===== config.mk =====
export PLATFORM = asap7
export DESIGN_NAME = load_store_unit
export DESIGN_NICKNAME = d
export VERILOG_FILES = /design/src/rtl/load_store_unit.sv
export SDC_FILE = /design/constraint.sdc
export NUM_CORES = 1
export LEC_CHECK = 0
export ABC_AREA = 0
export BUFFER_PORTS_ARGS = -buffer_cell BUFx2_ASAP7_75t_R
export CAP_MARGIN = 20
export CORE_UTILIZATION = 60
export CORNER = WC
export DETAILED_ROUTE_END_ITERATION = 8
export GPL_ROUTABILITY_DRIVEN = 0
export PLACE_DENSITY = 0.85
export SLEW_MARGIN = 20
export SYNTH_ARGS = -nofsm -noshare
export SYNTH_HDL_FRONTEND = slang
export SYNTH_SLANG_ARGS = --single-unit

===== constraint.sdc =====
# times in ps, capacitances in fF
create_clock -name i_clk -period 1212 [get_ports i_clk]
set_input_delay 121.2 -clock i_clk [delete_from_list [all_inputs] [get_ports i_clk]]
set_output_delay 121.2 -clock i_clk [all_outputs]
set_load 0.5 [all_outputs]

===== src/rtl/load_store_unit.sv =====
// Bridges the core's single-cycle data-memory port to a req/ack word bus, splitting
// misaligned loads/stores into two word transfers and stalling the core until done.
module load_store_unit (
    input  logic        i_clk,
    input  logic        i_reset_x,
    input  logic        i_memRead,
    input  logic        i_memWrite,
    input  logic [1:0]  i_memSize,
    input  logic [31:0] i_addr,
    input  logic [31:0] i_wdata,
    output logic        o_stall,
    output logic [31:0] o_rdata,
    output logic        o_busReq,
    output logic        o_busWe,
    output logic [31:0] o_busAddr,
    output logic [3:0]  o_busBe,
    output logic [31:0] o_busWdata,
    input  logic        i_busAck,
    input  logic [31:0] i_busRdata
);

    // Bus handshake: a transfer completes on a rising edge where o_busReq and i_busAck
    // are both high; all bus outputs hold steady while o_busReq waits for an ack.
    typedef enum logic [1:0] {IDLE, ACC0, ACC1, DONE} state_t;

    state_t      r_state;
    logic [31:0] r_addr;
    logic [31:0] r_wdata;
    logic [1:0]  r_size;
    logic [31:0] r_lo;
    logic [31:0] r_rdata;
    logic        r_busReq;
    logic        r_busWe;
    logic [31:0] r_busAddr;
    logic [3:0]  r_busBe;
    logic [31:0] r_busWdata;

    function automatic logic [3:0] f_mask(input logic [1:0] size);
        case (size)
            2'b00:   f_mask = 4'b0001;
            2'b01:   f_mask = 4'b0011;
            default: f_mask = 4'b1111;
        endcase
    endfunction

    function automatic logic [31:0] f_dmask(input logic [1:0] size);
        logic [3:0] m;
        m = f_mask(size);
        f_dmask = {{8{m[3]}}, {8{m[2]}}, {8{m[1]}}, {8{m[0]}}};
    endfunction

    function automatic logic f_cross(input logic [1:0] size, input logic [1:0] off);
        f_cross = ((size == 2'b01) && (off == 2'b11)) || (size[1] && (off != 2'b00));
    endfunction

    logic        w_req;
    logic [3:0]  w_in_be0;
    logic [31:0] w_in_wd0;
    logic [3:0]  w_lt_be1;
    logic [5:0]  w_rsh;
    logic [31:0] w_lt_wd1;
    logic        w_cross;
    logic [31:0] w_lo_data;
    logic [31:0] w_hi_data;
    logic [31:0] w_load;

    assign w_req    = i_memRead | i_memWrite;
    assign w_in_be0 = 4'({4'b0000, f_mask(i_memSize)} << i_addr[1:0]);
    assign w_in_wd0 = i_wdata << {i_addr[1:0], 3'b000};
    assign w_lt_be1 = 4'(({4'b0000, f_mask(r_size)} << r_addr[1:0]) >> 4);
    assign w_rsh    = 6'd32 - {1'b0, r_addr[1:0], 3'b000};
    assign w_lt_wd1 = r_wdata >> w_rsh;
    assign w_cross  = f_cross(r_size, r_addr[1:0]);

    // Load data is assembled straight from the ack cycle's bus data so o_rdata is
    // ready on the edge that enters DONE.
    assign w_lo_data = (r_state == ACC0) ? i_busRdata : r_lo;
    assign w_hi_data = (r_state == ACC1) ? i_busRdata : 32'h0;
    assign w_load    = 32'({w_hi_data, w_lo_data} >> {r_addr[1:0], 3'b000}) & f_dmask(r_size);

    always_ff @(posedge i_clk or negedge i_reset_x) begin
        if (!i_reset_x) begin
            r_state    <= IDLE;
            r_addr     <= 32'h0;
            r_wdata    <= 32'h0;
            r_size     <= 2'b00;
            r_lo       <= 32'h0;
            r_rdata    <= 32'h0;
            r_busReq   <= 1'b0;
            r_busWe    <= 1'b0;
            r_busAddr  <= 32'h0;
            r_busBe    <= 4'h0;
            r_busWdata <= 32'h0;
        end else begin
            case (r_state)
                IDLE: begin
                    if (w_req) begin
                        r_addr     <= i_addr;
                        r_wdata    <= i_wdata;
                        r_size     <= i_memSize;
                        r_busReq   <= 1'b1;
                        r_busWe    <= i_memWrite;
                        r_busAddr  <= {i_addr[31:2], 2'b00};
                        r_busBe    <= w_in_be0;
                        r_busWdata <= w_in_wd0;
                        r_state    <= ACC0;
                    end
                end
                ACC0: begin
                    if (i_busAck) begin
                        r_lo <= i_busRdata;
                        if (w_cross) begin
                            r_busAddr  <= {r_addr[31:2], 2'b00} + 32'd4;
                            r_busBe    <= w_lt_be1;
                            r_busWdata <= w_lt_wd1;
                            r_state    <= ACC1;
                        end else begin
                            r_busReq <= 1'b0;
                            r_busWe  <= 1'b0;
                            r_busBe  <= 4'h0;
                            r_rdata  <= w_load;
                            r_state  <= DONE;
                        end
                    end
                end
                ACC1: begin
                    if (i_busAck) begin
                        r_busReq <= 1'b0;
                        r_busWe  <= 1'b0;
                        r_busBe  <= 4'h0;
                        r_rdata  <= w_load;
                        r_state  <= DONE;
                    end
                end
                DONE: begin
                    r_state <= IDLE;
                end
                default: begin
                    r_state <= IDLE;
                end
            endcase
        end
    end

    assign o_stall    = ((r_state == IDLE) && w_req) || (r_state == ACC0) || (r_state == ACC1);
    assign o_rdata    = r_rdata;
    assign o_busReq   = r_busReq;
    assign o_busWe    = r_busWe;
    assign o_busAddr  = r_busAddr;
    assign o_busBe    = r_busBe;
    assign o_busWdata = r_busWdata;

endmodule


Word level (Yosys, flattened, before mapping):

Index checks and enable logic that the tools add are counted.

* register bits after elaboration: 202
* bits in latches: 0
* memory bits (read-only): 0
* memories: 0
* bits of input ports: 103
* output and inout port bits: 103
* logic and storage cells: 84
* RAM bits: 0

* reductions and logical operators: 20
* bitwise operators: 2
* multiplexer cells: 33
* shift operators: 5
* add/subtract/negate cells: 2
* multipliers: 0
* $lt $le $gt $ge: 0
* equal/unequal tests: 11
* divide/modulo/power cells: 0

Operators by type and width (number)
* two-way mux 32 bit: 11
* one-hot mux 32 bit (2 select lines): 3
* right shift 64 x 5 -> 32 bit: 1
* adder 32 x 3 -> 32 bit, second input constant: 1
* AND 32 bit: 1
* << shifter 32 x 5 -> 32 bit: 1
* right shift 32 x 6 -> 32 bit: 1
* two-way mux 4 bit: 4
* one-hot mux 4 bit (2 select lines): 2
* one-hot mux 4 bit (3 select lines): 1
* AND reduction 4 bit: 3
* != test 2 bit, second input constant: 5
* one-hot mux 2 bit (4 select lines): 1
* << shifter 4 x 2 -> 8 bit: 1
* == test 2 x 1 -> 1 bit, second input constant: 3
* == test 2 bit, second input constant: 3
* logical NOT 2 bit: 3
* two-way mux 1 bit: 6
* two-way mux 2 bit: 3
* one-hot mux 1 bit (3 select lines): 2
* nonzero test 2 bit: 3
* subtractor 6 x 5 -> 6 bit, first input constant: 1
* AND reduction 5 bit: 1
* AND reduction 2 bit: 2
* other kinds (6): 10

Longest topological paths before layout:

Gate-level depths: netlist (run 1).

* depth after elaboration: 7
* mapped depth: 9
* gate-level depth less buffers: 6

Worst setup path before layout (run 1):

No wires, ideal clock.

* path kind: reg-to-output
* from: register r_state[0]
* to: output o_stall
* path slack: 694.9 ps
* data arrival time: 395.9 ps
* buffers on the path: 5
* data required time: 1090.8 ps
* cell stages (with the launch flop): 8
* cells stage by stage: DFFASRHQNx1 BUFx3 BUFx2 AND3x1 BUFx2 BUFx2 BUFx2 OR2x2

* word-level cells in the longest chain between the ends: 4
* elaborated cells between the ends (all ways): 6
* classes of those cells: 2 x eq/ne; 4 x reduce/logical

Ends and longest elaborated chain
* from (decl): RTL line 26 `state_t r_state;`
* from (signal assigned): RTL line 83 `r_state <= IDLE;`
* from (signal assigned): RTL line 106 `r_state <= ACC0;`
* from (signal assigned): RTL line 116 `r_state <= ACC1;`
* logical NOT 2 bit: RTL line 145 `assign o_stall = ((r_state == IDLE) && w_req) || (r_state == ACC0) || (r_state == ACC1);`
* logical AND 1 bit: RTL line 145
* logical OR 1 bit: RTL line 145
* logical OR 1 bit *: RTL line 145
* to (decl): RTL line 11 `output logic o_stall,`

Mark *: on every way between the ends. The rest lies on a longest branch, timed or not.

Worst setup path after layout (run 1):

* from: register r_state[0]
* to: register r_rdata[4], in the netlist o_rdata[4]

* word-level cells in the longest chain between the ends: 7
* elaborated cells between the ends (all ways): 15
* classes of those cells: 5 x eq/ne; 1 x shift; 6 x mux; 1 x bitwise; 2 x reduce/logical

Ends and longest elaborated chain
* == test 2 x 1 -> 1 bit or == test 2 bit (tied branches): RTL line 77, 95, 78
* two-way mux 32 bit (on tied branches): RTL line 77, 78
* right shift 64 x 5 -> 32 bit: RTL line 79 `assign w_load = 32'({w_hi_data, w_lo_data} >> {r_addr[1:0], 3'b000}) & f_dmask(r_size);`
* AND 32 bit: RTL line 79
* two-way mux 32 bit: RTL line 112 `if (w_cross) begin`
* two-way mux 32 bit: RTL line 110 `if (i_busAck) begin`
* one-hot mux 32 bit (2 select lines): RTL line 95 `case (r_state)`
* to (signal assigned): RTL line 121 `r_rdata <= w_load;`
* to (signal assigned): RTL line 131 `r_rdata <= w_load;`
* to (decl): RTL line 31 `logic [31:0] r_rdata;`

Parallel ways exist; a longest one is shown, timed or not. The select of a mux whose other input is x is not followed.
A chain may end at the register's enable or synchronous reset.

==> results.md, run 1 <==
* Clock root buffer: BUFx4
* M4 WL at 711 um
* Reg2reg start: r_state[0]
* Final setup TNS at 0 ps
* R2r setup slk at 309 ps
* CP max FO at 37
* Initial drt markers at 452
* Final period util at 74.53%
* Clk_skew at 10.34 ps
* Fillcell total at 1,371
* Logic pwr share at 54.3%
* M3 WL at 1885 um
* Unrepaired setup endpoints after global routing: false
* Design Power at 0.9569 mW
* Global-route wire length before repair at 6267 um
* Clock latency at the later pin of the worst-skew pair at 130 ps
* Clock sinks at 192
* Psw at 0.3820 mW
* Share of cells above drive strength 1 at 28.85%
* Num CTS Buffers at 17
* Via count at 13,408
* Largest net degree at the start of global routing at 82
* Data required, critical path at 1300 ps
* Clock power frac at 12.4%
* Drt pass-1 iters at 7
* Syn Inst Count at 1,239
* Gr usage total at 13.95%
* Final Util at 71.79%
* P per Cell Area at 4850 nW/um^2
* Syn_area_per_cell at 0.1355 um^2
* Worst hold path type: primary input to async pin
* Uppermost routed layer: M6
* Slew @ Worst Pin at 246.5 ps
* Number of nets in the layout at 1,688
* Vias in the first global route at 11,890
* Max Cap Viol at 0
* P_int at 0.5731 mW
* Synth-to-Final Area Change at 17.48%
* Post-synthesis register bit count at 192
* Number of setup buffers added after CTS at 0
* Sequential share of the synthesized area at 43.34%
* Crit path time final at 903.3 ps
* CTS clock-pin slew for the worst setup and hold paths at 31 ps
* DR DRC count at 0
* Yosys warns at 1
* Startpoint types: flip-flop
* Sw Ratio at 39.92%
* Outcome: completed
* Leak Pwr at 1822 nW
* H-tree depth at 4
* Post-Route WL at 4081 um
* Crit Path Class: flip-flop to flip-flop
* Port-buffer cells at 203
* Fmax at 1107 MHz
* CP Capture Type: flip-flop
* Die W at 18.73 um
* ANT cells at 0
* Core Rows at 61
* Global route overflow at 0
* M2 WL at 1336 um
* Worst reg2reg endpoint: o_rdata[4]
* DP Wirelength at 2945 um
* Antenna viol nets, final at 0
* CP arrival at 991 ps
* PostCTS Resize Cnt at 0
* Relative slew slack at 22.97%
* CTS Hold Bufs at 0
* Count of final hold-check violations at 0
* Die Span Y at 18.73 um
* Starting Density at 61.11%
* Number of top-level design ports at 206
* Die area at 350.8 um^2
* # setup viols final at 0
* TritonCTS clock tree: done
* WL/cell at 2.373 um
* Fin. max-slew vios at 0
* CTS Buffer Depth at 2
* R2R cell count at 6
* Cell area after synthesis at 167.9 um^2
* Core area at 274.8 um^2
* Yosys cell types at 36
* Max VDD drop at 2.692 mV
* Seq pwr share at 33.3%
* Routed vias/inst at 7.795
## power groups by stage
stage          clock network, mW  logic [mW]  registers [mW]
6_report                   0.118       0.520           0.319
2_1_floorplan                  0       0.419           0.307
5_1_grt                    0.122       0.543           0.323
4_1_cts                    0.118       0.509           0.318
3_5_place_dp                   0       0.506           0.321
3_3_place_gp                   0       0.498           0.320
## layout by cell type (no fill, tap or decap), types with 4 or more instances in the layout
cell type    count
NOR2x1          86
OA211x2         39
AND2x2          63
OAI21x1         27
AO221x1         14
XOR2x2           6
BUFx3            4
NAND2x1         38
BUFx10          21
OA21x2          45
INVx1          170
AO22x1          24
DFFASRHQNx1    192
AOI22x1         23
AO222x2          7
AOI21x1         43
AO21x1         185
OR4x1           16
OR2x2            7
BUFx2          213
OAI22x1         28
AOI211x1         4
AND3x1          45
OA222x2         15
XNOR2x2          7
OR3x1           45
TIEHIx1        192
## worst max path at each step
stage,from,cells after the start,slack [ps],end
2_1_floorplan,r_state[0],7,695,o_stall
3_3_place_gp,r_state[0],6,366,o_rdata[5]
3_5_place_dp,r_state[0],6,341,o_rdata[4]
4_1_cts,r_state[0],6,335,o_rdata[4]
5_1_grt,r_state[0],6,289,o_rdata[7]
6_report,r_state[0],6,309,o_rdata[4]
## worst max-delay path, cell delays in order (launching register included)
cell	delay [ps]
DFFASRHQNx1	190
INVx2	156
NAND2x1	166
OA211x2	114
BUFx2	136
NOR2x1	55
AOI21x1	28
## Yosys cell counts
library cell,instances,share of area (%)
TIELOx1,1,0.026
AO222x2,7,0.73
OA222x2,15,1.6
AOI21x1,43,3.0
OR4x1,16,0.97
AOI22x1,23,2.0
OAI22x1,28,2.4
OA211x2,39,2.7
AO221x1,14,1.2
NAND2x1,38,2.0
AO22x1,24,1.9
BUFx6f,1,0.087
OR3x2,1,0.061
OR2x4,2,0.14
XOR2x2,6,0.57
BUFx3,2,0.10
XNOR2x2,7,0.67
AND2x2,63,3.3
OR5x1,2,0.14
OR3x1,45,2.3
AO21x1,185,9.6
OA22x2,1,0.087
NOR2x1,86,4.5
OR5x2,1,0.078
OA21x2,45,2.7
AND3x1,45,2.3
BUFx2,93,4.0
TIEHIx1,1,0.026
AOI211x1,4,0.42
AO32x1,2,0.14
OR4x2,1,0.069
INVx1,171,4.5
OR2x2,7,0.36
OAI21x1,27,1.9
INVx2,1,0.035
DFFASRHQNx1,192,43
## logic make-up (layout without fill, tap and decap cells)
logic type | count (synthesis) | in the layout | share of synthesized area [%]
AO/OA/AOI/OAI | 457 | 457 | 30.40
AND/OR/NAND/NOR | 307 | 307 | 16.25
other | 2 | 194 | 0.05209
XOR/XNOR | 13 | 13 | 1.242
flip-flops | 192 | 192 | 43.34
buffers and inverters | 268 | 435 | 8.717
## registers in the layout, summed over array words and instances, names as in the netlist
name        flops
o_busWdata     32
r_lo           32
o_busBe         4
r_state         2
o_busAddr      30
r_wdata        24
o_rdata        32
r_addr         32
o_busWe         1
o_busReq        1
r_size          2
## cell type report
cell class                 count  area, um^2  area share [%]
tie                          194       8.486           4.301
inverter                     172       7.552           3.828
timing repair buffer         231       18.79           9.526
clock inverter                11       1.516          0.7686
clock buffer                  21       4.155           2.106
tap                          122       3.558           1.803
sequential                   192       72.78           36.89
multi-input combinational    777       80.44           40.77
## per-stage QoR
step	worst slack (ps)	hold slack, ps	cell area, um^2	instances
after floorplan	694.9	79.07	176.3	1431
after global placement	366.3	82.10	189.2	1678
after detailed placement	341.3	82.66	189.6	1680
after CTS	335.0	7.750	195.3	1712
after global routing	288.6	5.561	197.3	1720
final	308.7	1.549	197.3	1720
## metal layers
metal  global-route usage [%]  up-vias
M5                      3.440        2
M1                          -     4764
M2                      34.84     7109
M6                          0        0
M7                          0        -
M3                      26.23     1384
M4                      4.707      149
Note: power is estimated with default switching activity, not from simulation.
==> inputs of run 2 (changes only) <==
--- a/config.mk
+++ b/config.mk
@@ -8,11 +8,11 @@
 export ABC_AREA = 0
 export BUFFER_PORTS_ARGS = -buffer_cell BUFx2_ASAP7_75t_R
 export CAP_MARGIN = 20
-export CORE_UTILIZATION = 60
+export CORE_UTILIZATION = 58
 export CORNER = WC
 export DETAILED_ROUTE_END_ITERATION = 8
 export GPL_ROUTABILITY_DRIVEN = 0
-export PLACE_DENSITY = 0.85
+export PLACE_DENSITY = 0.83
 export SLEW_MARGIN = 20
 export SYNTH_ARGS = -nofsm -noshare
 export SYNTH_HDL_FRONTEND = slang
==> constraint.sdc (replaced) <==
# times in ps, capacitances in fF
create_clock -name i_clk -period 920 [get_ports i_clk]
set_input_delay 92 -clock i_clk [delete_from_list [all_inputs] [get_ports i_clk]]
set_output_delay 92 -clock i_clk [all_outputs]
set_load 0.5 [all_outputs]
==> run 2 against run 1 <==
Clock power rose by 30%. Setup slack got worse by 95 ps. Combinational power is 33% higher. Largest power group unchanged. Sequential cell count unchanged. Final cell count is 4.5% higher. Critical path type unchanged. Utilization down 0.47 points.
==> results.md, run 2 (synthesized netlist as in run 1, its figures left out) <==
* Commonest non-fill, non-tap cell in the layout: BUFx2
* Worst Hold Depth at 2
* Final worst slack at 213.3 ps
* Worst hold path type: primary input to flip-flop
* Num CTS Buffers at 17
* Grt M4 use at 4.454%
* Synth-to-Final Area Change at 20.54%
* CP Capture Type: flip-flop
* Data required, critical path at 1015 ps
* Outcome: completed
* Crit path from: r_state[1]
* Die Span Y at 19.02 um
* Core area at 283.8 um^2
* Count of final hold-check violations at 0
* Crit Path Class: flip-flop to flip-flop
* HP Start: i_busRdata[18]
* Slew @ Worst Pin at 228.5 ps
* Global-route wire length before repair at 6347 um
* Sw Ratio at 40.18%
* Unrepaired setup endpoints after global routing: false
* Clock latency at the later pin of the worst-skew pair at 130 ps
* Drt pass-1 iters at 4
* Leak Pwr at 1855 nW
* CP max FO at 35
* P_int at 0.7514 mW
* Most frequent cells in the layout: BUFx2 (290), DFFASRHQNx1 (192), TIEHIx1 (192)
* Fin. max-slew vios at 0
* Routed vias/inst at 7.548
* Final setup TNS at 0 ps
* Seq pwr share at 32.9%
* Antenna viol nets, final at 0
* Core Rows at 62
* Largest net degree at the start of global routing at 91
* Clock sinks at 192
* Port-buffer cells at 203
* Max Cap Viol at 0
* Final hold slack at 5.401 ps
* # setup viols final at 0
* Gr usage total at 13.55%
* Relative slew slack at 28.59%
* Share of cells above drive strength 1 at 32.04%
* R2R cell count at 9
* DR DRC count at 0
* H-tree depth at 4
* R2r setup slk at 213 ps
* Die W at 19.02 um
* Via count at 13,564
* CP arrival at 802 ps
* Number of nets in the layout at 1,763
* P per Cell Area at 6221 nW/um^2
* Clock root buffer: BUFx4
* Final period util at 76.82%
* Starting Density at 59.16%
* Design Power at 1.259 mW
* Critical-path cell list: BUFx2 -> NAND2x1 -> BUFx5 -> BUFx16f -> BUFx16f -> AND3x1 -> AOI22x1 -> OA211x2 -> AOI21x1
* Final Non-Filler Cells at 1,797
* DP Wirelength at 2933 um
* Final Util at 71.32%
* Post-DP Area at 189.9 um^2
* Worst hold endpoint: r_lo[18]
* Die area at 361.6 um^2
* Number of top-level design ports at 206
* Psw at 0.5060 mW
* Place WS at 257.4 ps
* Vias in the first global route at 12,089
* Reg2reg start: r_state[1]
* Cell mode on critical path: BUFx16f
* Number of setup buffers added after CTS at 0
* Crit path time final at 706.7 ps
* Placed cells at 1,686
* ANT cells at 0
* Post-Route WL at 4075 um
* Area of the multi-input gates at 80.44 um^2
* Most used routing layer: M2
* Fmax at 1415 MHz
* CTS clock-pin slew for the worst setup and hold paths at 30 ps
* Global route overflow at 0
* Logic pwr share at 54.9%
* CP max-delay cell: DFFASRHQNx1
* Worst reg2reg endpoint: o_busWdata[18]
* GR Util M3 at 25.51%
* Initial drt markers at 455
* Register area at 72.78 um^2
* M2 usage at 33.75%
* Fillcell total at 1,469
* Clk_skew at 10.13 ps
* WL/cell at 2.268 um
* Startpoint types: flip-flop
* CTS Buffer Depth at 2
* Max VDD drop at 3.016 mV
* Fin area at 202.4 um^2
* TritonCTS clock tree: done
* Critical Path Max Stage Delay at 107 ps
* Clock power frac at 12.2%
[run 2: critical path, delay by kind of cell, from the launching register on]
family                 cells  cell delay (ps)
and+or+nand+nor            2              157
AOI/OAI and AO/OA          3              123
DFF                        1              107
buffers and inverters      4              264
[run 2: what timing repair did]
item	CTS	global route
gates resized for setup	0	0
hold buffers	72	3
endpoints found under the hold margin	137	4
[run 2: worst max path at each step]
stage | endpoint | slack, ps
final | o_busWdata[18] | 213
after global routing | o_busWdata[16] | 201
after CTS | o_busWdata[18] | 251
after detailed placement | o_busWdata[16] | 257
after global placement | o_busWdata[19] | 264
after floorplan | o_busAddr[20] | 418
[run 2: metal layers]
| layer | wire length (um) | up-vias | part of all wire (%) |
|---|---|---|---|
| M7 | 0 | - | 0 |
| M6 | 1 | 0 | 0.025 |
| M5 | 140 | 2 | 3.4 |
| M4 | 699 | 153 | 17 |
| M3 | 1892 | 1317 | 46 |
| M2 | 1341 | 7178 | 33 |
| M1 | - | 4914 | - |
[run 2: power groups by stage]
stage	registers (mW)	clock network [mW]	logic (mW)
global placement	0.416	0	0.661
floorplan	0.404	0	0.552
global route	0.421	0.159	0.722
detailed placement	0.418	0	0.670
finish	0.415	0.153	0.691
CTS	0.414	0.154	0.677
[run 2: layout make-up]
type | count | area share [%]
Multi-Input combinational cell | 777 | 39.74
Sequential cell | 192 | 35.96
Timing Repair Buffer | 306 | 11.55
Clock buffer | 19 | 1.851
Clock inverter | 13 | 1.196
Tap cell | 124 | 1.786
Inverter | 172 | 3.731
Tie cell | 194 | 4.192
==> inputs of run 3 (changes only) <==
--- a/config.mk
+++ b/config.mk
@@ -8,11 +8,11 @@
 export ABC_AREA = 0
 export BUFFER_PORTS_ARGS = -buffer_cell BUFx2_ASAP7_75t_R
 export CAP_MARGIN = 20
-export CORE_UTILIZATION = 58
+export CORE_UTILIZATION = 52
 export CORNER = WC
 export DETAILED_ROUTE_END_ITERATION = 8
 export GPL_ROUTABILITY_DRIVEN = 0
-export PLACE_DENSITY = 0.83
+export PLACE_DENSITY = 0.78
 export SLEW_MARGIN = 20
 export SYNTH_ARGS = -nofsm -noshare
 export SYNTH_HDL_FRONTEND = slang
==> constraint.sdc (replaced) <==
# times in ps, capacitances in fF
create_clock -name i_clk -period 580 [get_ports i_clk]
set_input_delay 58 -clock i_clk [delete_from_list [all_inputs] [get_ports i_clk]]
set_output_delay 58 -clock i_clk [all_outputs]
set_load 0.5 [all_outputs]
==> run 3 against run 2 <==
Register-to-register slack worse by 160 ps. Non-clock buffer count is 115 higher. Clock skew decreased by 1.5 ps. Power up 59%. Count of clock-buffer cells in the layout is 2 higher. Sequential power up 57%. Utilization is 5.5 points lower. Clock power grew 61%. Routed wire length rose by 4.4%. Combinational power up 61%.
==> results.md, run 3 (synthesized netlist as in run 1, its figures left out) <==
* DP Wirelength at 3038 um
* R2r setup slk at 49 ps
* Worst hold path type: primary input to flip-flop
* Slew @ Worst Pin at 238.9 ps
* Most frequent cells in the layout: BUFx2 (405), DFFASRHQNx1 (192), TIEHIx1 (192)
* Critical-path cell list: BUFx3 -> AND3x1 -> BUFx8 -> OR2x2 -> BUFx2
* Startpoint types: flip-flop
* Share of cells above drive strength 1 at 36.37%
* Final hold slack at 7.239 ps
* Clk_skew at 8.617 ps
* Routed vias/inst at 7.328
* Leak Pwr at 1964 nW
* Unrepaired setup endpoints after global routing: false
* Final Non-Filler Cells at 1,919
* WL/cell at 2.216 um
* Num CTS Buffers at 17
* Max VDD drop at 3.673 mV
* Fmax at 1857 MHz
* CTS clock-pin slew for the worst setup and hold paths at 28 ps
* Core Rows at 66
* Port-buffer cells at 203
* Fin area at 210.3 um^2
* Crit path from: r_state[1]
* Worst Hold Depth at 4
* Data required, critical path at 522 ps
* Number of top-level design ports at 206
* CP Capture Type: output pin
* Number of nets in the layout at 1,878
* Post-Route WL at 4253 um
* Global route overflow at 0
* Global-route wire length before repair at 6631 um
* P per Cell Area at 9548 nW/um^2
* Antenna viol nets, final at 0
* CP max-delay cell: DFFASRHQNx1
* Clock latency at the later pin of the worst-skew pair at 130 ps
* CP arrival at 481 ps
* Initial drt markers at 430
* Commonest non-fill, non-tap cell in the layout: BUFx2
* Area of the multi-input gates at 80.44 um^2
* Critical Path Max Stage Delay at 91 ps
* Die W at 19.97 um
* DR DRC count at 0
* Core area at 319.5 um^2
* Clock root buffer: BUFx4
* H-tree depth at 4
* Placed cells at 1,713
* Reg2reg start: r_state[0]
* Outcome: completed
* Relative slew slack at 25.36%
* Final setup TNS at 0 ps
* # setup viols final at 0
* Largest net degree at the start of global routing at 84
* Crit Path Class: flip-flop to output pin
* CP max FO at 57
* Fin. max-slew vios at 0
* Via count at 14,063
* CTS Buffer Depth at 2
* Drt pass-1 iters at 4
* Max Cap Viol at 0
* Register area at 72.78 um^2
* Final worst slack at 41.49 ps
* Post-DP Area at 191.7 um^2
* Gr usage total at 12.80%
* Place WS at 67.41 ps
* ANT cells at 0
* Worst hold endpoint: o_busWdata[24]
* Vias in the first global route at 12,689
* Clock sinks at 192
* HP Start: i_addr[1]
* Worst reg2reg endpoint: o_rdata[1]
* Crit path time final at 538.5 ps
* Count of final hold-check violations at 0
* Synth-to-Final Area Change at 25.23%
* TritonCTS clock tree: done
* Final period util at 92.85%
* Starting Density at 52.56%
* R2R cell count at 6
* Fillcell total at 1,617
* Die area at 398.8 um^2
* Die Span Y at 19.97 um
-- run 3: layout make-up --
type,instances,area share (%)
well taps,132,1.830
multi-input cells,777,38.25
clock buffers,21,1.976
inverters,172,3.591
clock inverters,10,0.7280
flip-flops and latches,192,34.61
repair buffers,421,14.98
tie cells,194,4.035
-- run 3: through the flow --
step / utilization [%] / total power, mW
2_1_floorplan: - / 1.516
3_3_place_gp: 60.01 / 1.723
3_5_place_dp: 60.01 / 1.737
4_1_cts: 65.83 / 2.000
5_1_grt: 65.83 / 2.077
6_report: 65.83 / 2.008
-- run 3: where the power goes --
group	leakage, nW	internal [mW]	switching [mW]	total, mW
logic	1410	0.549	0.559	1.11
clock network	105	0.126	0.120	0.247
registers	451	0.529	0.122	0.651
-- run 3: metal layers --
| layer | routed length (um) | GRT usage, % | vias to the layer above |
|---|---|---|---|
| M1 | - | - | 5143 |
| M2 | 1455 | 30.68 | 7465 |
| M3 | 1995 | 24.39 | 1273 |
| M4 | 633 | 4.304 | 182 |
| M5 | 169 | 3.725 | 0 |
| M6 | 0 | 0 | 0 |
| M7 | 0 | 0 | - |
-- run 3: timing repair --
item	in CTS	in global routing
hold endpoints to repair	219	0
setup buffers	1	0
endpoints found under the setup margin	1	0
hold buffers	174	0
-- run 3: worst max-delay path by stage --
stage / to / slack, ps / depth (start not counted)
after detailed placement: o_busAddr[30] / 67 / 6
after global routing: o_stall / 20 / 5
final: o_stall / 41 / 5
after floorplan: o_busAddr[20] / 78 / 7
after global placement: o_busAddr[30] / 76 / 6
after CTS: o_stall / 31 / 5
-- run 3: worst max-delay path: cells and delay by family, from the launching register on --
family / cells / cell delay [ps]
simple gates: 2 / 106
buf+inv: 3 / 152
flops: 1 / 91
